The PDK used here is ASAP7 with modified .lib files: the timing, capacitance and power values were changed, while the .lef, .gds and wire RC files are unchanged. All results below are for the modified .lib, and differ from what the original PDK gives.

`config.mk`:
```
export PLATFORM = asap7
export DESIGN_NAME = rtc_count_latch_flat
export DESIGN_NICKNAME = d
export VERILOG_FILES = /design/src/rtl/rtc_count_latch_if.sv /design/src/rtl/rtc_count_latch.sv /design/src/flat_wrapper.sv
export SDC_FILE = /design/constraint.sdc
export NUM_CORES = 1
export LEC_CHECK = 0
export BUFFER_PORTS_ARGS = -buffer_cell BUFx3_ASAP7_75t_R
export CAP_MARGIN = 20
export CORE_UTILIZATION = 25
export CORNER = TC
export CTS_CLUSTER_DIAMETER = 5
export CTS_CLUSTER_SIZE = 40
export DETAILED_ROUTE_END_ITERATION = 10
export GPL_TIMING_DRIVEN = 0
export PLACE_DENSITY = 0.41
export SETUP_SLACK_MARGIN = 30.0
export SLEW_MARGIN = 40
export SYNTH_ARGS = -nofsm -noshare
export SYNTH_HDL_FRONTEND = slang
export SYNTH_SLANG_ARGS = --single-unit
export TC_NLDM_LIB_FILES = /design/modified/asap7sc7p5t_AO_RVT_TT_nldm_211120.lib /design/modified/asap7sc7p5t_INVBUF_RVT_TT_nldm_220122.lib /design/modified/asap7sc7p5t_OA_RVT_TT_nldm_211120.lib /design/modified/asap7sc7p5t_SIMPLE_RVT_TT_nldm_211120.lib /design/modified/asap7sc7p5t_SEQ_RVT_TT_nldm_220123.lib
export TNS_END_PERCENT = 20
```
`constraint.sdc`:
```
# times in ps, capacitances in fF
create_clock -name i_sclk -period 267 [get_ports i_sclk]
set_clock_uncertainty 20 [all_clocks]
set_input_delay 53.4 -clock i_sclk [delete_from_list [all_inputs] [get_ports i_sclk]]
set_output_delay 53.4 -clock i_sclk [all_outputs]
set_load 0.5 [all_outputs]
```
`src/rtl/rtc_count_latch_if.sv`:
```
// Control and result bundle between the trigger-detection stage and the
// stopwatch counting stage.
interface rtc_count_latch_if #(
   parameter int WIDTH = 24
);
   logic             i_countinit;
   logic             i_countenb;
   logic             i_latchcount;
   logic [WIDTH-1:0] o_count;
   logic [WIDTH-1:0] o_latched;
   logic             o_latch_valid;
   logic             o_overflow;
   logic [1:0]       o_state;

   modport master (
      output i_countinit, i_countenb, i_latchcount,
      input  o_count, o_latched, o_latch_valid, o_overflow, o_state
   );

   modport slave (
      input  i_countinit, i_countenb, i_latchcount,
      output o_count, o_latched, o_latch_valid, o_overflow, o_state
   );
endinterface

```
`src/rtl/rtc_count_latch.sv`:
```
// Stopwatch counting stage: prescaled elapsed-time counter, edge-triggered
// snapshot register, run-state FSM and sticky overflow flag.
module rtc_count_latch #(
   parameter int WIDTH    = 24,
   parameter int TICK_DIV = 1000
) (
   input logic              i_sclk,
   input logic              i_reset_n,
   rtc_count_latch_if.slave bus
);
   localparam logic [15:0]      PRE_TERM = 16'(TICK_DIV - 1);
   localparam logic [WIDTH-1:0] CNT_MAX  = {WIDTH{1'b1}};
   localparam logic [WIDTH-1:0] CNT_ONE  = WIDTH'(1);

   typedef enum logic [1:0] {
      ST_CLEARED = 2'b00,
      ST_RUNNING = 2'b01,
      ST_PAUSED  = 2'b10
   } state_t;

   state_t           state_r, state_nxt_s;
   logic [WIDTH-1:0] count_r, count_nxt_s;
   logic [WIDTH-1:0] latched_r, latched_nxt_s;
   logic [15:0]      pre_r, pre_nxt_s;
   logic             ovf_r, ovf_nxt_s;
   logic             valid_r;
   logic             latch_ref_r;
   logic             latch_req_s;

   // Either edge of the latch input counts as one request.
   assign latch_req_s = bus.i_latchcount ^ latch_ref_r;

   // Datapath next state: capture from the pre-update count, then clear, then increment.
   always_comb begin
      latched_nxt_s = latched_r;
      count_nxt_s   = count_r;
      pre_nxt_s     = pre_r;
      ovf_nxt_s     = ovf_r;
      if (latch_req_s) begin
         latched_nxt_s = count_r;
      end else begin
         latched_nxt_s = latched_r;
      end
      if (bus.i_countinit) begin
         count_nxt_s = {WIDTH{1'b0}};
         pre_nxt_s   = 16'd0;
         ovf_nxt_s   = 1'b0;
      end else if (bus.i_countenb) begin
         if (pre_r == PRE_TERM) begin
            pre_nxt_s   = 16'd0;
            count_nxt_s = count_r + CNT_ONE;
            if (count_r == CNT_MAX) begin
               ovf_nxt_s = 1'b1;
            end else begin
               ovf_nxt_s = ovf_r;
            end
         end else begin
            pre_nxt_s = pre_r + 16'd1;
         end
      end else begin
         // Prescaler holds so the sub-tick phase survives a pause.
         count_nxt_s = count_r;
         pre_nxt_s   = pre_r;
      end
   end

   // Run-state transitions; clear overrides everything, 2'b11 recovers to CLEARED.
   always_comb begin
      state_nxt_s = ST_CLEARED;
      if (bus.i_countinit) begin
         state_nxt_s = ST_CLEARED;
      end else begin
         case (state_r)
            ST_CLEARED: state_nxt_s = bus.i_countenb ? ST_RUNNING : ST_CLEARED;
            ST_RUNNING: state_nxt_s = bus.i_countenb ? ST_RUNNING : ST_PAUSED;
            ST_PAUSED:  state_nxt_s = bus.i_countenb ? ST_RUNNING : ST_PAUSED;
            default:    state_nxt_s = ST_CLEARED;
         endcase
      end
   end

   // Run-state register.
   always_ff @(posedge i_sclk or negedge i_reset_n) begin
      if (!i_reset_n) begin
         state_r <= ST_CLEARED;
      end else begin
         state_r <= state_nxt_s;
      end
   end

   // Counter, prescaler, snapshot and flag registers.
   always_ff @(posedge i_sclk or negedge i_reset_n) begin
      if (!i_reset_n) begin
         count_r     <= {WIDTH{1'b0}};
         latched_r   <= {WIDTH{1'b0}};
         pre_r       <= 16'd0;
         ovf_r       <= 1'b0;
         valid_r     <= 1'b0;
         latch_ref_r <= 1'b0;
      end else begin
         count_r     <= count_nxt_s;
         latched_r   <= latched_nxt_s;
         pre_r       <= pre_nxt_s;
         ovf_r       <= ovf_nxt_s;
         valid_r     <= latch_req_s;
         latch_ref_r <= bus.i_latchcount;
      end
   end

   assign bus.o_count       = count_r;
   assign bus.o_latched     = latched_r;
   assign bus.o_latch_valid = valid_r;
   assign bus.o_overflow    = ovf_r;
   assign bus.o_state       = state_r;
endmodule

```
`src/flat_wrapper.sv`:
```
// flat-port wrapper written by rule: the top's interface ports become plain ports
module rtc_count_latch_flat 
#(
   parameter int WIDTH    = 24,
   parameter int TICK_DIV = 1000
)
  (i_sclk, i_reset_n, bus_i_countinit, bus_i_countenb, bus_i_latchcount, bus_o_count, bus_o_latched, bus_o_latch_valid, bus_o_overflow, bus_o_state);
  rtc_count_latch_if #(.WIDTH(WIDTH)) bus_i ();
  input logic i_sclk;
  input logic i_reset_n;
  input wire logic [$bits(bus_i.i_countinit)-1:0] bus_i_countinit;
  input wire logic [$bits(bus_i.i_countenb)-1:0] bus_i_countenb;
  input wire logic [$bits(bus_i.i_latchcount)-1:0] bus_i_latchcount;
  output wire logic [$bits(bus_i.o_count)-1:0] bus_o_count;
  output wire logic [$bits(bus_i.o_latched)-1:0] bus_o_latched;
  output wire logic [$bits(bus_i.o_latch_valid)-1:0] bus_o_latch_valid;
  output wire logic [$bits(bus_i.o_overflow)-1:0] bus_o_overflow;
  output wire logic [$bits(bus_i.o_state)-1:0] bus_o_state;
  assign bus_i.i_countinit = bus_i_countinit;
  assign bus_i.i_countenb = bus_i_countenb;
  assign bus_i.i_latchcount = bus_i_latchcount;
  assign bus_o_count = bus_i.o_count;
  assign bus_o_latched = bus_i.o_latched;
  assign bus_o_latch_valid = bus_i.o_latch_valid;
  assign bus_o_overflow = bus_i.o_overflow;
  assign bus_o_state = bus_i.o_state;
  rtc_count_latch #(.WIDTH(WIDTH), .TICK_DIV(TICK_DIV)) u_core (.i_sclk(i_sclk), .i_reset_n(i_reset_n), .bus(bus_i));
endmodule
```
`asap7_excerpts/config.mk`:
```
# Excerpt of asap7/config.mk
# A value set with ?= is a default, which the design's own settings replace.
export DONT_USE_CELLS          = *x1p*_ASAP7* *xp*_ASAP7*
export DONT_USE_CELLS          += SDF* ICG*
export PLACE_DENSITY ?= 0.60
export MIN_ROUTING_LAYER       ?= M2
export MIN_CLK_ROUTING_LAYER   ?= M4
export MAX_ROUTING_LAYER       ?= M7
```
`asap7_excerpts/tech.lef`:
```
# Excerpt of asap7/lef/asap7_tech_1x_201209.lef
LAYER M2
  TYPE ROUTING ;
  DIRECTION HORIZONTAL ;
  WIDTH 0.018 ;
  PITCH 0.045 0.036 ;
END M2
LAYER M3
  TYPE ROUTING ;
  DIRECTION VERTICAL ;
  PITCH 0.036 ;
  WIDTH 0.018 ;
END M3
LAYER M4
  TYPE ROUTING ;
  DIRECTION HORIZONTAL ;
  PITCH 0.048 ;
  WIDTH 0.024 ;
END M4
LAYER M5
  TYPE ROUTING ;
  DIRECTION VERTICAL ;
  PITCH 0.048 ;
  WIDTH 0.024 ;
END M5
LAYER M6
  TYPE ROUTING ;
  DIRECTION HORIZONTAL ;
  PITCH 0.064 ;
  WIDTH 0.032 ;
END M6
LAYER M7
  TYPE ROUTING ;
  DIRECTION VERTICAL ;
  PITCH 0.064 ;
  WIDTH 0.032 ;
  TYPE ROUTING ;
  DIRECTION VERTICAL ;
END M7
# Excerpt of asap7/lef/asap7sc7p5t_28_R_1x_220121a.lef
SITE asap7sc7p5t
  CLASS CORE ;
  SIZE 0.054 BY 0.270 ;
END asap7sc7p5t
```
`asap7_excerpts/setRC.tcl`:
```
# Excerpt of asap7/setRC.tcl
# Resistance in kohm and capacitance in fF, per um of wire. Final timing uses extracted values instead.
set_layer_rc -layer M2 -resistance 4.62311E-02 -capacitance 1.84542E-01
set_layer_rc -layer M3 -resistance 3.63251E-02 -capacitance 1.53955E-01
set_layer_rc -layer M4 -resistance 2.03083E-02 -capacitance 1.89434E-01
set_layer_rc -layer M5 -resistance 1.93005E-02 -capacitance 1.71593E-01
set_layer_rc -layer M6 -resistance 1.18619E-02 -capacitance 1.76146E-01
set_layer_rc -layer M7 -resistance 1.25311E-02 -capacitance 1.47030E-01
set_wire_rc -signal -resistance 3.23151E-02 -capacitance 1.73323E-01
set_wire_rc -clock -resistance 5.13971E-02 -capacitance 1.44549E-01
```
`asap7_excerpts/modified/cells.lib`:
```
/* modified .lib: these are not the original PDK's values */
/* Excerpt of the modified library that the flow read. It holds, for a selection of cell families,
   the type with the most instances after synthesis of the first run. It also covers part of the
   worst setup path after synthesis of the first run. Delay tables are given for some arcs of that
   path, cut to the rows and columns near its slews and loads. Where several tables fit an arc's
   edges, the slowest sets its delay; tables that set no delay on this path are left out. Further
   tables are examples, with their first few index points only. Units and nominal conditions, the
   same in each file, are given once. Everything else is left out. */
/* /design/modified/asap7sc7p5t_AO_RVT_TT_nldm_211120.lib (modified) */
library (asap7sc7p5t_AO_RVT_TT_nldm_211120) {
  delay_model : table_lookup;
  capacitive_load_unit (1,ff);
  leakage_power_unit : "1pW";
  time_unit : "1ps";
  voltage_unit : "1V";
  nom_voltage : 0.7;
  lu_table_template (delay_template_7x7_x1) {
    variable_1 : input_net_transition;
    variable_2 : total_output_net_capacitance;
  }
  cell (AOI21x1_ASAP7_75t_R) {
    area : 0.11664;
    leakage_power () {
      value : 66.0187;
    }
    pin (Y) {
      direction : output;
      function : "(!A1 * !B) + (!A2 * !B)";
      max_capacitance : 23.04;
      timing () {
        related_pin : "A1";
        timing_sense : negative_unate;
        timing_type : combinational;
        cell_rise (delay_template_7x7_x1) {
          index_1 ("5, 10");
          index_2 ("0.36, 0.72");
          values ( \
            "6.99039, 8.29768", \
            "8.0574, 9.35229" \
          );
        }
      }
    }
    pin (A1) {
      direction : input;
      capacitance : 1.03464;
    }
    pin (A2) {
      direction : input;
      capacitance : 0.895859;
    }
    pin (B) {
      direction : input;
      capacitance : 1.05496;
    }
  }
}
/* /design/modified/asap7sc7p5t_INVBUF_RVT_TT_nldm_220122.lib (modified) */
library (asap7sc7p5t_INVBUF_RVT_TT_nldm_211120) {
  lu_table_template (delay_template_7x7_x1) {
    variable_1 : input_net_transition;
    variable_2 : total_output_net_capacitance;
  }
  cell (BUFx2_ASAP7_75t_R) {
    area : 0.0729;
    leakage_power () {
      value : 83.2199;
    }
    pin (Y) {
      direction : output;
      function : "A";
      max_capacitance : 92.16;
      timing () {
        related_pin : "A";
        timing_sense : positive_unate;
        timing_type : combinational;
        cell_rise (delay_template_7x7_x1) {
          index_1 ("5, 10, 20");
          index_2 ("1.44, 2.88");
          values ( \
            "12.1688, 14.5512", \
            "13.4461, 15.7785", \
            "15.7675, 18.1156" \
          );
        }
      }
    }
    pin (A) {
      direction : input;
      capacitance : 0.512908;
    }
  }
  cell (INVx1_ASAP7_75t_R) {
    area : 0.04374;
    leakage_power () {
      value : 32.23;
    }
    pin (Y) {
      direction : output;
      function : "!A";
      max_capacitance : 46.08;
      timing () {
        related_pin : "A";
        timing_sense : negative_unate;
        timing_type : combinational;
        cell_rise (delay_template_7x7_x1) {
          index_1 ("5, 10");
          index_2 ("0.72, 1.44, 2.88");
          values ( \
            "5.04222, 7.18411, 11.3701", \
            "6.35053, 8.47961, 12.6384" \
          );
        }
      }
    }
    pin (A) {
      direction : input;
      capacitance : 0.694319;
    }
  }
}
/* /design/modified/asap7sc7p5t_OA_RVT_TT_nldm_211120.lib (modified) */
library (asap7sc7p5t_OA_RVT_TT_nldm_211120) {
  lu_table_template (delay_template_7x7_x1) {
    variable_1 : input_net_transition;
    variable_2 : total_output_net_capacitance;
  }
  power_lut_template (power_template_7x7_x1) {
    variable_1 : input_transition_time;
    variable_2 : total_output_net_capacitance;
  }
  cell (OA21x2_ASAP7_75t_R) {
    area : 0.10206;
    leakage_power () {
      value : 142.258;
    }
    pin (Y) {
      direction : output;
      function : "(A1 * B) + (A2 * B)";
      max_capacitance : 92.16;
      timing () {
        related_pin : "A1";
        timing_sense : positive_unate;
        timing_type : combinational;
        cell_rise (delay_template_7x7_x1) {
          index_1 ("5, 10");
          index_2 ("1.44, 2.88");
          values ( \
            "14.9348, 17.546", \
            "16.0116, 18.6211" \
          );
        }
      }
      internal_power () {
        related_pin : "B";
        when : "(!A1 * A2)";
        rise_power (power_template_7x7_x1) {
          index_1 ("5, 10");
          index_2 ("1.44, 2.88");
          values ( \
            "0.319236, 0.334662", \
            "0.31243, 0.327392" \
          );
        }
      }
    }
    pin (A1) {
      direction : input;
      capacitance : 0.510309;
    }
    pin (A2) {
      direction : input;
      capacitance : 0.5381;
    }
    pin (B) {
      direction : input;
      capacitance : 0.526842;
    }
  }
}
/* /design/modified/asap7sc7p5t_SIMPLE_RVT_TT_nldm_211120.lib (modified) */
library (asap7sc7p5t_SIMPLE_RVT_TT_nldm_211120) {
  lu_table_template (delay_template_7x7_x1) {
    variable_1 : input_net_transition;
    variable_2 : total_output_net_capacitance;
  }
  power_lut_template (power_template_7x7_x1) {
    variable_1 : input_transition_time;
    variable_2 : total_output_net_capacitance;
  }
  cell (AND2x2_ASAP7_75t_R) {
    area : 0.08748;
    leakage_power () {
      value : 166.262;
    }
    pin (Y) {
      direction : output;
      function : "(A * B)";
      max_capacitance : 92.16;
    }
    pin (A) {
      direction : input;
      capacitance : 0.454326;
    }
    pin (B) {
      direction : input;
      capacitance : 0.494743;
    }
  }
  cell (AND2x4_ASAP7_75t_R) {
    area : 0.1458;
    pin (Y) {
      direction : output;
      function : "(A * B)";
      max_capacitance : 184.32;
      timing () {
        related_pin : "B";
        timing_sense : positive_unate;
        timing_type : combinational;
        cell_rise (delay_template_7x7_x1) {
          index_1 ("20, 40, 80");
          index_2 ("2.88, 5.76, 11.52");
          values ( \
            "25.7148, 29.643, 36.5515", \
            "31.0999, 35.1264, 42.1456", \
            "38.2525, 42.3189, 49.2448" \
          );
        }
      }
    }
    pin (A) {
      direction : input;
      capacitance : 0.961451;
    }
    pin (B) {
      direction : input;
      capacitance : 0.927232;
    }
  }
  cell (AND4x2_ASAP7_75t_R) {
    area : 0.11664;
    pin (Y) {
      direction : output;
      function : "(A * B * C * D)";
      max_capacitance : 92.16;
      timing () {
        related_pin : "B";
        timing_sense : positive_unate;
        timing_type : combinational;
        cell_rise (delay_template_7x7_x1) {
          index_1 ("10, 20, 40");
          index_2 ("2.88, 5.76, 11.52");
          values ( \
            "44.09, 52.5588, 66.9029", \
            "46.5304, 54.9718, 69.313", \
            "51.7726, 60.1418, 74.4719" \
          );
        }
      }
    }
    pin (A) {
      direction : input;
      capacitance : 0.558456;
    }
    pin (B) {
      direction : input;
      capacitance : 0.518086;
    }
    pin (C) {
      direction : input;
      capacitance : 0.515762;
    }
    pin (D) {
      direction : input;
      capacitance : 0.531867;
    }
  }
  cell (AND5x1_ASAP7_75t_R) {
    area : 0.11664;
    pin (Y) {
      direction : output;
      function : "(A * B * C * D * E)";
      max_capacitance : 368.64;
      timing () {
        related_pin : "C";
        timing_sense : positive_unate;
        timing_type : combinational;
        cell_rise (delay_template_7x7_x1) {
          index_1 ("20, 40, 80");
          index_2 ("5.76, 11.52, 23.04");
          values ( \
            "68.3003, 94.1895, 144.423", \
            "72.2664, 98.1798, 148.421", \
            "79.1372, 105.241, 155.54" \
          );
        }
      }
    }
    pin (A) {
      direction : input;
      capacitance : 0.484527;
    }
    pin (B) {
      direction : input;
      capacitance : 0.439602;
    }
    pin (C) {
      direction : input;
      capacitance : 0.43873;
    }
    pin (D) {
      direction : input;
      capacitance : 0.440083;
    }
    pin (E) {
      direction : input;
      capacitance : 0.474723;
    }
  }
  cell (NAND2x1_ASAP7_75t_R) {
    area : 0.08748;
    leakage_power () {
      value : 62.9525;
    }
    pin (Y) {
      direction : output;
      function : "(!A) + (!B)";
      max_capacitance : 46.08;
      timing () {
        related_pin : "A";
        timing_sense : negative_unate;
        timing_type : combinational;
        cell_rise (delay_template_7x7_x1) {
          index_1 ("5, 10, 20");
          index_2 ("0.72, 1.44, 2.88");
          values ( \
            "11.6224, 14.9423, 21.4175", \
            "13.5436, 16.9725, 23.4261", \
            "17.6408, 21.005, 27.5387" \
          );
        }
      }
      internal_power () {
        related_pin : "B";
        rise_power (power_template_7x7_x1) {
          index_1 ("5, 10");
          index_2 ("0.72, 1.44, 2.88");
          values ( \
            "0.319927, 0.332653, 0.342961", \
            "0.307341, 0.317312, 0.328845" \
          );
        }
      }
    }
    pin (A) {
      direction : input;
      capacitance : 0.881263;
    }
    pin (B) {
      direction : input;
      capacitance : 0.881395;
    }
  }
  cell (NOR2x1_ASAP7_75t_R) {
    area : 0.08748;
    leakage_power () {
      value : 90.2691;
    }
    pin (Y) {
      direction : output;
      function : "(!A * !B)";
      max_capacitance : 46.08;
      timing () {
        related_pin : "A";
        timing_sense : negative_unate;
        timing_type : combinational;
        cell_rise (delay_template_7x7_x1) {
          index_1 ("5, 10, 20");
          index_2 ("0.72, 1.44");
          values ( \
            "9.8759, 12.8614", \
            "11.4759, 14.4849", \
            "14.0162, 17.3645" \
          );
        }
      }
    }
    pin (A) {
      direction : input;
      capacitance : 1.28174;
    }
    pin (B) {
      direction : input;
      capacitance : 1.30199;
    }
  }
  cell (OR3x1_ASAP7_75t_R) {
    area : 0.08748;
    leakage_power () {
      value : 74.0899;
    }
    pin (Y) {
      direction : output;
      function : "(A) + (B) + (C)";
      max_capacitance : 46.08;
      timing () {
        related_pin : "A";
        timing_sense : positive_unate;
        timing_type : combinational;
        cell_rise (delay_template_7x7_x1) {
          index_1 ("5, 10, 20");
          index_2 ("0.72, 1.44");
          values ( \
            "9.97853, 12.2737", \
            "11.2353, 13.5262", \
            "13.3915, 15.688" \
          );
        }
      }
    }
    pin (A) {
      direction : input;
      capacitance : 0.763047;
    }
    pin (B) {
      direction : input;
      capacitance : 0.71345;
    }
    pin (C) {
      direction : input;
      capacitance : 0.713819;
    }
  }
  cell (TIEHIx1_ASAP7_75t_R) {
    area : 0.04374;
    leakage_power () {
      value : 0.920675;
    }
    pin (H) {
      direction : output;
      function : "1";
    }
  }
  cell (XNOR2x1_ASAP7_75t_R) {
    area : 0.17496;
    pin (Y) {
      direction : output;
      function : "(A * B) + (!A * !B)";
      max_capacitance : 46.08;
      timing () {
        related_pin : "B";
        timing_sense : positive_unate;
        timing_type : combinational;
        when : "A";
        cell_rise (delay_template_7x7_x1) {
          index_1 ("10, 20, 40");
          index_2 ("0.72, 1.44, 2.88");
          values ( \
            "23.3825, 25.7515, 29.7996", \
            "26.0248, 28.3376, 32.3978", \
            "30.2802, 32.6944, 36.8797" \
          );
        }
      }
    }
    pin (A) {
      direction : input;
      capacitance : 1.35241;
    }
    pin (B) {
      direction : input;
      capacitance : 1.34955;
    }
  }
  cell (XNOR2x2_ASAP7_75t_R) {
    area : 0.16038;
    leakage_power () {
      value : 146.653;
    }
    pin (Y) {
      direction : output;
      function : "(A * B) + (!A * !B)";
      max_capacitance : 92.16;
    }
    pin (A) {
      direction : input;
      capacitance : 0.865663;
    }
    pin (B) {
      direction : input;
      capacitance : 0.83691;
    }
  }
}
/* /design/modified/asap7sc7p5t_SEQ_RVT_TT_nldm_220123.lib (modified) */
library (asap7sc7p5t_SEQ_RVT_TT_nldm_220123) {
  lu_table_template (delay_template_7x7) {
    variable_1 : input_net_transition;
    variable_2 : total_output_net_capacitance;
  }
  power_lut_template (passive_power_template_7x1) {
    variable_1 : input_transition_time;
  }
  cell (DFFASRHQNx1_ASAP7_75t_R) {
    area : 0.37908;
    leakage_power () {
      value : 230.844;
    }
    pin (QN) {
      direction : output;
      function : "IQN";
      max_capacitance : 46.08;
      timing () {
        related_pin : "CLK";
        timing_sense : non_unate;
        timing_type : rising_edge;
        cell_rise (delay_template_7x7) {
          index_1 ("5, 10");
          index_2 ("1.44, 2.88, 5.76");
          values ( \
            "55.3431, 63.7016, 77.5265", \
            "57.0317, 65.3958, 79.2216" \
          );
        }
      }
    }
    pin (CLK) {
      direction : input;
      capacitance : 0.513818;
      internal_power () {
        when : "(!D * !RESETN * !SETN * !QN)";
        rise_power (passive_power_template_7x1) {
          index_1 ("5, 10, 20");
          values ( \
            "0.328427, 0.324853, 0.31885" \
          );
        }
      }
    }
    pin (D) {
      direction : input;
      capacitance : 0.623464;
    }
    pin (RESETN) {
      direction : input;
      capacitance : 0.821167;
    }
    pin (SETN) {
      direction : input;
      capacitance : 1.19819;
    }
    ff (IQN,IQNN) {
      clear : "!SETN";
      clocked_on : "CLK";
      next_state : "!D";
      preset : "!RESETN";
    }
  }
}
```
(results with the modified .lib)
# == After elaboration in Yosys (flattened, before gate mapping) ==
# Index checks and enable logic that the tools add are counted.
# totals
register_bits,69
inputBits,5
out_inout_bits,52
elab_cells,35
# classes
bitwise_logic,1
add_sub_neg,2
n_mux,14
eq_ne,4
n_reduce_logical,7
# ops
cell,count
$mux W24,3
$mux W16,3
$add A24 B1 Y24 const B,1
$eq A24 B24 Y1 const B,1
$add A16 B1 Y16 const B,1
$eq A16 B10 Y1 const B,1
$reduce_bool A2 Y1,3
$mux W1,5
$mux W2,2
$pmux W2 S2,1
$reduce_and A3 Y1,1
$eq A2 B1 Y1 const B,1
$eq A2 B2 Y1 const B,1
$logic_not A2 Y1,1
$reduce_and A2 Y1,1
$reduce_or A2 Y1,1
$xor A1 B1 Y1,1

# == Logic depth before layout (Yosys ltp) ==
# Gate-level depths: netlist of the first run.
# logic_depth
ltp_word,5
mapped_depth,7
mapped_depth_nobuf,5

# == Worst setup path before layout of the first run ==
# No wires, ideal clock.
# synth_timing
path_type,register to register
from,register u_core.pre_r[3]
to,"register u_core.count_r[18], in the netlist u_core.bus.o_count[18]"
setup_slack_ps,-33.3
arrival_ps,262.0
setup_time_ps,18.3
path_stages_with_launch,6
cell_sequence,DFFASRHQNx1 -> AND4x1 -> AND4x2 -> AND5x1 -> XNOR2x1 -> AND2x4
# synth_via
elab_chain_cells,3
# synth_lines
item,line,source
from (decl),rtc_count_latch.sv:24,"logic [15:0] pre_r, pre_nxt_s;"
from (signal assigned),rtc_count_latch.sv:103,pre_r <= pre_nxt_s;
$eq A16 B10 Y1,rtc_count_latch.sv:49,if (pre_r == PRE_TERM) begin
$reduce_bool A2 Y1 (no line),--,
$reduce_and A2 Y1 (no line),--,
to (signal assigned),rtc_count_latch.sv:94,count_r <= {WIDTH{1'b0}};
to (signal assigned),rtc_count_latch.sv:101,count_r <= count_nxt_s;
to (decl),rtc_count_latch.sv:22,"logic [WIDTH-1:0] count_r, count_nxt_s;"
# Every way passes these cells.
# A chain may end at the register's enable or synchronous reset.

# == Worst setup path after layout of the first run ==
# Ends and elaborated chain as after synthesis.

# == Use of the excerpt's cells after synthesis of the first run ==
# synth_cell_usage
cell_type,count,total_area_um2
DFFASRHQNx1,69,26.157
INVx1,57,2.493
NAND2x1,34,2.974
OA21x2,25,2.552
BUFx2,24,1.750
AND2x2,19,1.662
XNOR2x2,15,2.406
OR3x1,14,1.225
NOR2x1,12,1.050
AND4x2,8,0.933
XNOR2x1,7,1.225
AND5x1,5,0.583
AND2x4,4,0.583
AOI21x1,3,0.350
TIEHIx1,1,0.044
other types (17),77,8.486
all cells,374,54.471

# == Cell delays on the worst setup path before layout of the first run ==
# No wires, ideal clock.
# synth_launch
path_type,register to register
launch_clk_at_ps,0.0
# synth_path_arcs
cell_type,arc,edge_in_out,in_slew_ps,load_fF,arc_delay_ps,out_arrival_ps
DFFASRHQNx1,CLK to QN,rise to rise,0.0,3.58,65.4,65.4
AND4x1,B to Y,rise to rise,44.2,1.04,42.0,107.3
AND4x2,B to Y,rise to rise,19.8,4.46,51.1,158.5
AND5x1,C to Y,rise to rise,33.4,1.34,51.1,209.5
XNOR2x1,B to Y,rise to rise,24.3,0.93,27.6,237.1
AND2x4,B to Y,rise to rise,28.4,0.62,24.9,262.0
# synth_capture
arrival_ps,262.0
t_required_ps,228.7
setup_slack_ps,-33.3

(results with the modified .lib)
==> results of run 1 <==
synth_stat cells, types with 7 or more instances:
master       number
NOR2x1           12
XNOR2x1           7
INVx1            57
OAI21x1           8
OR4x1            10
AND3x1           16
AND2x2           19
AND4x2            8
AND4x1           10
DFFASRHQNx1      69
BUFx2            24
NAND2x1          34
OA21x2           25
XNOR2x2          15
OR3x1            14
worst min-delay path: stages:
cell and delay [ps]:
BUFx2 11, BUFx3 12, BUFx2 12
layout make-up:
class	instances	area share [%]
plain buffers	32	4.11
well taps	108	4.37
multi-input cells	215	33.4
clock buffers	13	1.86
inverters	57	3.46
tie cells	69	4.19
clock inverters	1	0.101
flip-flops and latches	69	36.3
repair buffers	94	12.2
where the power goes:
part | switching, mW | internal (mW)
Combinational | 0.0539 | 0.0692
Sequential | 0.00544 | 0.266
Clock | 0.111 | 0.0924
Total | 0.171 | 0.428
flip-flops by register name, summed over array words and instances (netlist names):
register                  count
u_core.bus.o_overflow         1
u_core.latch_ref_r            1
u_core.pre_r                 16
u_core.bus.o_count           24
u_core.bus.o_state            2
u_core.bus.o_latched         24
u_core.bus.o_latch_valid      1
repair_timing:
item | in CTS | in global routing
gates resized for setup | 8 | 3
setup endpoints to repair | 37 | 38
setup buffers | 26 | 7
endpoints found under the hold margin | 1 | 18
hold buffers | 2 | 3
pin swaps | 28 | 17
metal layers:
metal / up-vias / track usage (%)
M1: 1468 / -
M2: 2174 / 12.1
M3: 122 / 10.9
M4: 46 / 1.54
M5: 0 / 1.97
M6: 0 / 0
M7: - / 0
worst paths after layout:
kind | from | end | slack [ps] | depth (start not counted)
max | u_core.pre_r[3]$_DFFE_PN0P_ | u_core.bus.o_count[18]$_DFFE_PN0P_ | -26 | 7
min | bus_i_latchcount | u_core.latch_ref_r$_DFF_PN0_ | 10 | 3
max reg2reg | u_core.pre_r[3]$_DFFE_PN0P_ | u_core.bus.o_count[18]$_DFFE_PN0P_ | -26 | 7
min reg2reg | u_core.bus.o_latched[9]$_DFFE_PN0P_ | u_core.bus.o_latched[9]$_DFFE_PN0P_ | 41 | 2
max in group asynchronous | i_reset_n | u_core.bus.o_count[6]$_DFFE_PN0P_ | 179 | 4
min in group asynchronous | i_reset_n | u_core.bus.o_latched[13]$_DFFE_PN0P_ | 11 | 4
kinds of logic (layout without fill, tap and decap cells):
group,Yosys count,in the layout
DFF,69,69
and+or+nand+nor,150,150
other,1,69
xor gates and xnor gates,24,24
AOI/OAI and AO/OA,41,41
buffers and inverters,89,197
placed cells by master, fill, tap and decap left out, types with 2 or more instances in the layout:
cell type | synthesis | routed
BUFx3 | 3 | 90
DFFASRHQNx1 | 69 | 69
TIEHIx1 | 1 | 69
INVx1 | 57 | 57
NAND2x1 | 34 | 32
BUFx2 | 24 | 25
OA21x2 | 25 | 25
AND2x2 | 19 | 19
AND3x1 | 16 | 16
XNOR2x2 | 15 | 15
OR3x1 | 14 | 14
NOR2x1 | 12 | 12
OR4x1 | 10 | 10
BUFx6f | 4 | 9
AND4x1 | 10 | 9
AND4x2 | 8 | 9
BUFx4 | 0 | 9
OAI21x1 | 8 | 8
XNOR2x1 | 7 | 7
OR2x2 | 5 | 5
OA211x2 | 4 | 4
NOR3x1 | 5 | 4
AND5x2 | 0 | 4
AND2x4 | 4 | 4
OR5x1 | 4 | 4
AOI21x1 | 3 | 3
BUFx4f | 0 | 3
XOR2x2 | 2 | 2
NAND2x2 | 0 | 2
BUFx16f | 0 | 2
==> run_results.csv, run 1 <==
group,metric,value,unit
logic_synthesis,syn_inst,374,
detailed_routing,routed-wl-m4,62,microns
placed_design,dp.cells,604,
clocking,cts_tree,"done",
logic_synthesis,syn-cell-area,54.5,sq um
critical_path,cp_slowest_cell,"DFFASRHQNx1",
logic_synthesis,synth-xor-area-share,7.25,%
clocking,clock_latency,44,ps
critical_path,path_buf_inv,2,
die,core,214,sq um
logic_synthesis,synthAdderAreaFrac,0,%
timing,hold_violations,0,
detailed_routing,vias,3810,
logic_synthesis,synth_top_cell_by_area,"DFFASRHQNx1",
logic_synthesis,ys_types,32,
cells_and_area,final_area,72.0,sq um
placed_design,placed_area,66.0,sq um
logic_synthesis,ys_async_sr_fraction,100,%
power_and_ir_drop,irDropWorstVdd,2.07,mV
global_route,grt_pass1_vias,3593,
logic_synthesis,syn_area_per_cell,0.146,sq um
timing,finalCritPeriodShare,110,%
logic_synthesis,yosys_register_bits,69,
placed_design,dpl.hpwl,840,microns
cells_and_area,fin_util,33.6,%
cells_and_area,fillCellCount,1070,
clocking,htreeDepth,3,
detailed_routing,routed.top_layer,"M5",
logic_synthesis,yosys_warnings,1,
placed_design,gp_congestion,0.517,
cells_and_area,multi_input_area,24.0,sq um
die,start_util,25.4,%
timing,maxSlewViolCount,0,
cells_and_area,fin_nets,552,
die,die_y,16.8,microns
die,row_count,54,
run_status,violations,"setup timing",
critical_path,required,273,ps
cells_and_area,regArea,26.2,sq um
critical_path,critical-path-top-delay-family,"simple AND/OR/NAND/NOR gates",
cells_and_area,antennaDiodeCount,0,
logic_synthesis,ys_dominant_reg_cell,"DFFASRHQNx1",
detailed_routing,antenna_left,0,
timing,hold_slack,9.77,ps
timing,worst_slack,-26.0,ps
clocking,clkSlewWorstSetupHoldPaths,17,ps
critical_path,path_common_cell,"BUFx3",
logic_synthesis,synth_comb_area_leader,"simple AND/OR/NAND/NOR gates",
logic_synthesis,synthTopCellsByArea,"DFFASRHQNx1 48%, NAND2x1 5.5%, OA21x2 4.7%, INVx1 4.6%, XNOR2x2 4.4%",
critical_path,cp.arrival,299,ps
power_and_ir_drop,power_density,8310,nW/um^2
timing,final.setup.tns,-435,ps
global_route,grt_pass1_wl,1900,microns
critical_path,cpPeakStageDelay,58,ps
clocking,cts_inserted_buffers,9,
min_path,hp-class,"in2reg",
die,boundaryPins,57,
clocking,clockBufferDepth,2,
logic_synthesis,synth_top_area_share,48.0,%
global_route,grt_usage,5.42,%
run_status,status,"finished, violations left",
detailed_routing,wl,1230,microns
timing,slew-limit-headroom,79.5,%
die,die_area,281,sq um
timing,rsz0062_at_grt,"true",
logic_synthesis,yosysSeqAreaShare,48.0,%
global_route,grt_max_degree,70,
critical_path,critical_path.cell_chain,"BUFx3 > AND4x1 > AND4x2 > BUFx3 > AND5x2 > XNOR2x1 > AND2x4",
global_route,grt_remaining_overflow,0,
detailed_routing,wl_m2,520,microns
critical_path,end_kind,"register",
clocking,clock-sinks,69,
clocking,clockRootBuffer,"BUFx4",
detailed_routing,detail_route.first_pass.iterations,3,
die,die_x,16.8,microns
power_and_ir_drop,leakage,45.2,nW
placed_design,pre_cts_ws,-47.2,ps
timing,fmax,3410,MHz
detailed_routing,wl_per_cell,1.87,microns
timing,tightest_slew,65.7,ps
timing,fin_crit,293,ps
detailed_routing,drt_iter0_drc,58,
logic_synthesis,synth-compound-area-share,8.06,%
cells_and_area,final_cells,658,
detailed_routing,routed-wl-m3,607,microns
detailed_routing,drc,0,
logic_synthesis,synthSimpleGateAreaFrac,26.9,%
critical_path,startpoint_type,"register",
power_and_ir_drop,power.total,0.599,mW
timing,finalSetupViolCount,26,
critical_path,critical_path_class,"reg2reg",
cells_and_area,layout-drive-gt1-share,42.5,%
placed_design,port_buffers,54,
detailed_routing,vias_per_cell,5.79,
cells_and_area,syn2layout_area_growth,32.2,%
run,maxCapViolCount,0,
critical_path,cp_max_fo,2,
(Power assumes the default switching activity.)
==> run 2: changes to the inputs <==
Settings changed: SKIP_LAST_GASP set to 1.
(results with the modified .lib)
==> run 2 against run 1 <==
Against the previous run: the run still ends with setup timing unresolved; register-to-register slack hardly changed; die area stayed put; sequential share of layout area hardly changed; total power hardly changed; clock-buffer cell count stayed put; critical path depth is 1 lower; worst setup slack worse by 1.3 ps; core utilization hardly changed; maximum frequency is 0.46% lower; hold slack worse by 0.13 ps; clock power hardly changed; cell count is 0.46% higher; critical endpoint is now u_core.bus.o_count[20]$_DFFE_PN0P_; largest power group unchanged.
==> run_results.csv, run 2 (synthesized netlist as in run 1, its figures left out) <==
group,metric,value,unit
cells_and_area,layout-drive-gt1-share,42.5,%
detailed_routing,routed-wl-m3,612,microns
timing,worst_slack,-27.3,ps
run_status,violations,"setup timing",
critical_path,cp_slowest_cell,"DFFASRHQNx1",
power_and_ir_drop,switchingPower,0.171,mW
die,die_x,16.8,microns
critical_path,startpoint_type,"register",
placed_design,gp_congestion,0.517,
global_route,grt_pass1_vias,3591,
critical_path,r2r_slack,-27,ps
power_and_ir_drop,seq_power_share,45.4,%
clocking,cts_tree,"done",
min_path,hold_start,"bus_i_latchcount",
detailed_routing,detail_route.first_pass.iterations,3,
placed_design,dpl.hpwl,840,microns
cells_and_area,final_cells,661,
critical_path,cp_max_fo,5,
clocking,clkSlewWorstSetupHoldPaths,17,ps
run_status,status,"finished, violations left",
detailed_routing,drc,0,
global_route,grt_usage,5.43,%
power_and_ir_drop,leakage,45.4,nW
global_route,grt_pass1_wl,1900,microns
detailed_routing,drt_iter0_drc,74,
min_path,hp-class,"in2reg",
die,die_area,281,sq um
clocking,clockRootBuffer,"BUFx4",
critical_path,path_buf_inv,1,
detailed_routing,wl_m2,514,microns
critical_path,timing.rr.end,"u_core.bus.o_count[20]$_DFFE_PN0P_",
die,start_util,25.4,%
power_and_ir_drop,irDropWorstVdd,2.09,mV
die,die_y,16.8,microns
die,core,214,sq um
detailed_routing,vias_per_cell,5.77,
timing,hold_violations,0,
placed_design,dp.cells,604,
power_and_ir_drop,combPwrFrac,20.5,%
timing,tightest_slew,66.2,ps
timing,fmax,3400,MHz
clocking,cts_inserted_buffers,9,
critical_path,reg2regPathDepth,6,
power_and_ir_drop,clkPwrFrac,34.1,%
placed_design,port_buffers,54,
critical_path,critical_path_class,"reg2reg",
detailed_routing,vias,3814,
detailed_routing,routed-wl-m4,63,microns
power_and_ir_drop,power_density,8320,nW/um^2
min_path,whs_endpoint,"u_core.latch_ref_r$_DFF_PN0_",
die,boundaryPins,57,
power_and_ir_drop,switching_share,28.6,%
cells_and_area,most-common-layout-cells,"92 x BUFx3, 69 x DFFASRHQNx1, 69 x TIEHIx1",
cells_and_area,fin_nets,555,
clocking,clock_latency,44,ps
clocking,htreeDepth,3,
cells_and_area,antennaDiodeCount,0,
timing,rsz0062_at_grt,"true",
cells_and_area,layout.cells.most_common,"BUFx3",
run,maxCapViolCount,0,
clocking,clockBufferDepth,2,
timing,slew-limit-headroom,79.3,%
die,row_count,54,
critical_path,critical_path.cell_chain,"BUFx3 > AND4x1 > AND4x2 > AND4x1 > XNOR2x2 > AND2x2",
timing,finalCritPeriodShare,110,%
critical_path,critical-path-top-delay-family,"simple AND/OR/NAND/NOR gates",
timing,finalSetupViolCount,26,
critical_path,r2r-start,"u_core.pre_r[3]$_DFFE_PN0P_",
global_route,grt_remaining_overflow,0,
critical_path,cpPeakStageDelay,58,ps
power_and_ir_drop,p_int,0.428,mW
critical_path,required,284,ps
critical_path,end_kind,"register",
clocking,clock-sinks,69,
critical_path,path_common_cell,"AND4x1",
placed_design,pre_cts_ws,-47.2,ps
critical_path,cp.arrival,311,ps
timing,fin_crit,294,ps
detailed_routing,wl_per_cell,1.86,microns
detailed_routing,wl,1230,microns
global_route,grt_max_degree,70,
detailed_routing,antenna_left,0,
timing,maxSlewViolCount,0,
cells_and_area,syn2layout_area_growth,32.2,%
min_path,whs_path_depth,3,
==> run 2: cell count changes in the layout (fill, tap and decap cells not counted) <==
| cell | before | now |
|---|---|---|
| BUFx3 | 90 | 92 |
| BUFx2 | 25 | 26 |
| AND5x1 | 1 | 2 |
| AND5x2 | 4 | 3 |
| NAND2x2 | 2 | 1 |
| NAND2x1 | 32 | 33 |
==> run 2: worst reg2reg max path: stages (launching register included) <==
cell and delay, ps:
DFFASRHQNx1 58, BUFx3 15, AND4x1 35, AND4x2 51, AND4x1 44, XNOR2x2 43, AND2x2 21
==> run 2: worst max-delay path by stage <==
stage	slack [ps]	cells after the start	start	to
floorplan	-24	5	u_core.pre_r[12]$_DFFE_PN0P_	u_core.bus.o_count[19]$_DFFE_PN0P_
global placement	-46	6	u_core.pre_r[12]$_DFFE_PN0P_	u_core.bus.o_count[23]$_DFFE_PN0P_
detailed placement	-47	6	u_core.pre_r[12]$_DFFE_PN0P_	u_core.bus.o_count[23]$_DFFE_PN0P_
CTS	-28	7	u_core.pre_r[3]$_DFFE_PN0P_	u_core.pre_r[13]$_DFFE_PN0P_
global route	-32	6	u_core.pre_r[3]$_DFFE_PN0P_	u_core.bus.o_count[20]$_DFFE_PN0P_
finish	-27	6	u_core.pre_r[3]$_DFFE_PN0P_	u_core.bus.o_count[20]$_DFFE_PN0P_
==> run 2: routing by layer <==
layer | share of wire [%] | up-vias | global-route usage (%)
M6 | 0 | 0 | 0
M2 | 42 | 2159 | 12.2
M1 | - | 1473 | -
M7 | 0 | - | 0
M3 | 50 | 136 | 10.9
M5 | 3.3 | 0 | 1.97
M4 | 5.1 | 46 | 1.54
==> run 2: area by class of cell <==
| type | count | area, sq um |
|---|---|---|
| plain buffers | 32 | 2.95 |
| clock buffers | 13 | 1.34 |
| clock inverters | 1 | 0.0729 |
| fillers | 1071 | 142 |
| inverters | 57 | 2.49 |
| multi-input cells | 215 | 23.8 |
| flip-flops and latches | 69 | 26.2 |
| well taps | 108 | 3.15 |
| tie cells | 69 | 3.02 |
| repair buffers | 97 | 9.05 |
==> run 2: stage by stage <==
step                util (%)  power (mW)  TNS [ps]  instance area, sq um  hold slack, ps
floorplan                  -       0.355      -439                  58.2            12.7
global placement        30.8       0.396     -1010                  66.0            34.7
CTS                     32.8       0.604      -512                  70.2            7.11
global route            33.6       0.622      -594                  72.0            6.97
finish                  33.6       0.599      -427                  72.0            9.64
detailed placement      30.8       0.396     -1028                  66.0            34.9
==> run 2: power by group through the flow <==
stage	clock, mW	sequential (mW)	combinational (mW)
3_5_place_dp	0	0.278	0.118
4_1_cts	0.211	0.272	0.121
3_3_place_gp	0	0.278	0.118
6_report	0.204	0.272	0.123
2_1_floorplan	0	0.278	0.0778
5_1_grt	0.219	0.272	0.131
==> run 2: repair_timing <==
item	4_1_cts	5_1_grt
resized for setup	6	2
endpoints found under the setup margin	37	37
hold buffers	2	3
cloned	0	0
setup buffers	26	10
endpoints found under the hold margin	1	18
pin swaps	13	9
==> run 3: changes to the inputs <==
Settings changed: CORE_ASPECT_RATIO set to 1.2.
(results with the modified .lib)
==> run 3 against run 2 <==
Against the previous run: the run still ends with setup timing unresolved; die area hardly changed; sequential cell count stayed put; combinational power hardly changed; cell count is 2.1% higher; clock-buffer cell count is 4 lower; cell area is 0.73% higher; clock power hardly changed; sequential share of layout area is 0.26 points lower; first-iteration DRC count is 19% lower; worst setup slack better by 2.5 ps; sequential power hardly changed; largest cell class unchanged; largest power group unchanged.
==> run_results.csv, run 3 (synthesized netlist as in run 1, its figures left out) <==
group,metric,value,unit
run_status,status,"finished, violations left",
run_status,violations,"setup timing",
timing,rsz0062_at_grt,"true",
critical_path,r2r-start,"u_core.pre_r[3]$_DFFE_PN0P_",
timing,fin_crit,292,ps
critical_path,required,286,ps
die,boundaryPins,57,
timing,final.setup.tns,-479,ps
detailed_routing,wl_per_cell,1.80,microns
clocking,cts_inserted_buffers,9,
die,core,214,sq um
detailed_routing,antenna_left,0,
die,row_count,59,
critical_path,timing.rr.end,"u_core.bus.o_count[2]$_DFFE_PN0P_",
power_and_ir_drop,irDropWorstVdd,2.08,mV
timing,hold_violations,0,
detailed_routing,detail_route.first_pass.iterations,3,
cells_and_area,antennaDiodeCount,0,
power_and_ir_drop,power.total,0.596,mW
clocking,htreeDepth,3,
critical_path,critical_path.cell_chain,"BUFx3 > AND4x1 > AND4x2 > BUFx3 > AND4x1 > XNOR2x2 > AND2x2",
cells_and_area,final_cells,675,
detailed_routing,drc,0,
power_and_ir_drop,leakage,45.4,nW
detailed_routing,wl,1220,microns
timing,fmax,3430,MHz
cells_and_area,layout.cells.most_common,"BUFx3",
placed_design,gp_congestion,0.519,
global_route,grt_pass1_vias,3653,
die,die_x,15.5,microns
critical_path,cp.arrival,311,ps
placed_design,pre_cts_ws,-44.9,ps
timing,finalSetupViolCount,29,
critical_path,cp_slowest_cell,"DFFASRHQNx1",
power_and_ir_drop,power_density,8220,nW/um^2
clocking,cts_tree,"done",
detailed_routing,drt_iter0_drc,60,
timing,maxSlewViolCount,0,
die,die_area,281,sq um
critical_path,startpoint_type,"register",
critical_path,end_kind,"register",
min_path,hp-class,"in2async",
timing,tightest_slew,74.1,ps
run,maxCapViolCount,0,
clocking,clock-sinks,69,
placed_design,dp.cells,614,
timing,slew-limit-headroom,76.8,%
cells_and_area,fin_util,33.9,%
global_route,grt_pass1_wl,1910,microns
clocking,clockRootBuffer,"BUFx4",
clocking,clockBufferDepth,2,
timing,hold_slack,8.51,ps
cells_and_area,syn2layout_area_growth,33.2,%
detailed_routing,vias,3784,
die,die_y,18.2,microns
global_route,grt_usage,5.45,%
timing,worst_slack,-24.8,ps
critical_path,reg2regPathDepth,7,
die,start_util,25.4,%
critical_path,cpPeakStageDelay,60,ps
timing,finalCritPeriodShare,109,%
cells_and_area,fin_nets,557,
cells_and_area,fillCellCount,1092,
cells_and_area,final_area,72.6,sq um
cells_and_area,layout-drive-gt1-share,42.9,%
critical_path,r2r_slack,-25,ps
global_route,grt_max_degree,70,
clocking,clock_latency,45,ps
detailed_routing,vias_per_cell,5.61,
placed_design,dpl.hpwl,855,microns
critical_path,cp_max_fo,5,
clocking,clkSlewWorstSetupHoldPaths,18,ps
global_route,grt_remaining_overflow,0,
critical_path,critical_path_class,"reg2reg",
placed_design,placed_area,66.3,sq um
placed_design,port_buffers,54,
cells_and_area,most-common-layout-cells,"91 x BUFx3, 69 x DFFASRHQNx1, 69 x TIEHIx1",
-- run 3: worst max-delay path: cells and delay by family (launching register included) --
family        cells  cell delay (ps)
flops             1               60
xor+xnor          1               40
simple gates      4              132
buf+inv           2               33
-- run 3: how the worst max path moves through the flow --
stage / startpoint / end / slack (ps) / depth (start not counted)
3_3_place_gp: u_core.pre_r[12]$_DFFE_PN0P_ / u_core.bus.o_count[23]$_DFFE_PN0P_ / -44 / 6
2_1_floorplan: u_core.pre_r[12]$_DFFE_PN0P_ / u_core.bus.o_count[19]$_DFFE_PN0P_ / -24 / 5
6_report: u_core.pre_r[3]$_DFFE_PN0P_ / u_core.bus.o_count[2]$_DFFE_PN0P_ / -25 / 7
5_1_grt: u_core.pre_r[3]$_DFFE_PN0P_ / u_core.bus.o_count[2]$_DFFE_PN0P_ / -32 / 7
3_5_place_dp: u_core.pre_r[12]$_DFFE_PN0P_ / u_core.bus.o_count[23]$_DFFE_PN0P_ / -45 / 6
4_1_cts: u_core.pre_r[3]$_DFFE_PN0P_ / u_core.bus.o_count[2]$_DFFE_PN0P_ / -24 / 7
-- run 3: where the power goes --
group | internal [mW] | switching [mW] | leakage [nW]
logic | 0.0693 | 0.0537 | 36.0
clock network | 0.0757 | 0.126 | 0.978
registers | 0.266 | 0.00541 | 8.39
total | 0.411 | 0.185 | 45.4
-- run 3: routing by layer --
layer	GRT usage [%]	wire (microns)
M7	0	0
M4	1.33	44
M5	2.07	41
M2	11.9	506
M3	11.3	626
M6	0	0
-- run 3: timing repair --
item	4_1_cts	5_1_grt
hold buffers	2	4
resized for setup	7	0
endpoints found under the hold margin	1	22
pin swaps	15	4
gates cloned	1	0
setup buffers	32	4
setup endpoints to repair	37	39
-- run 3: area by class of cell --
| class | count | area, sq um | area share (%) |
|---|---|---|---|
| well taps | 118 | 3.44 | 4.74 |
| tie cells | 69 | 3.02 | 4.16 |
| inverters | 57 | 2.49 | 3.44 |
| repair buffers | 98 | 9.13 | 12.6 |
| flip-flops and latches | 69 | 26.2 | 36.1 |
| multi-input cells | 216 | 24.0 | 33.0 |
| plain buffers | 32 | 2.95 | 4.06 |
| clock buffers | 9 | 0.919 | 1.27 |
| clock inverters | 7 | 0.496 | 0.683 |
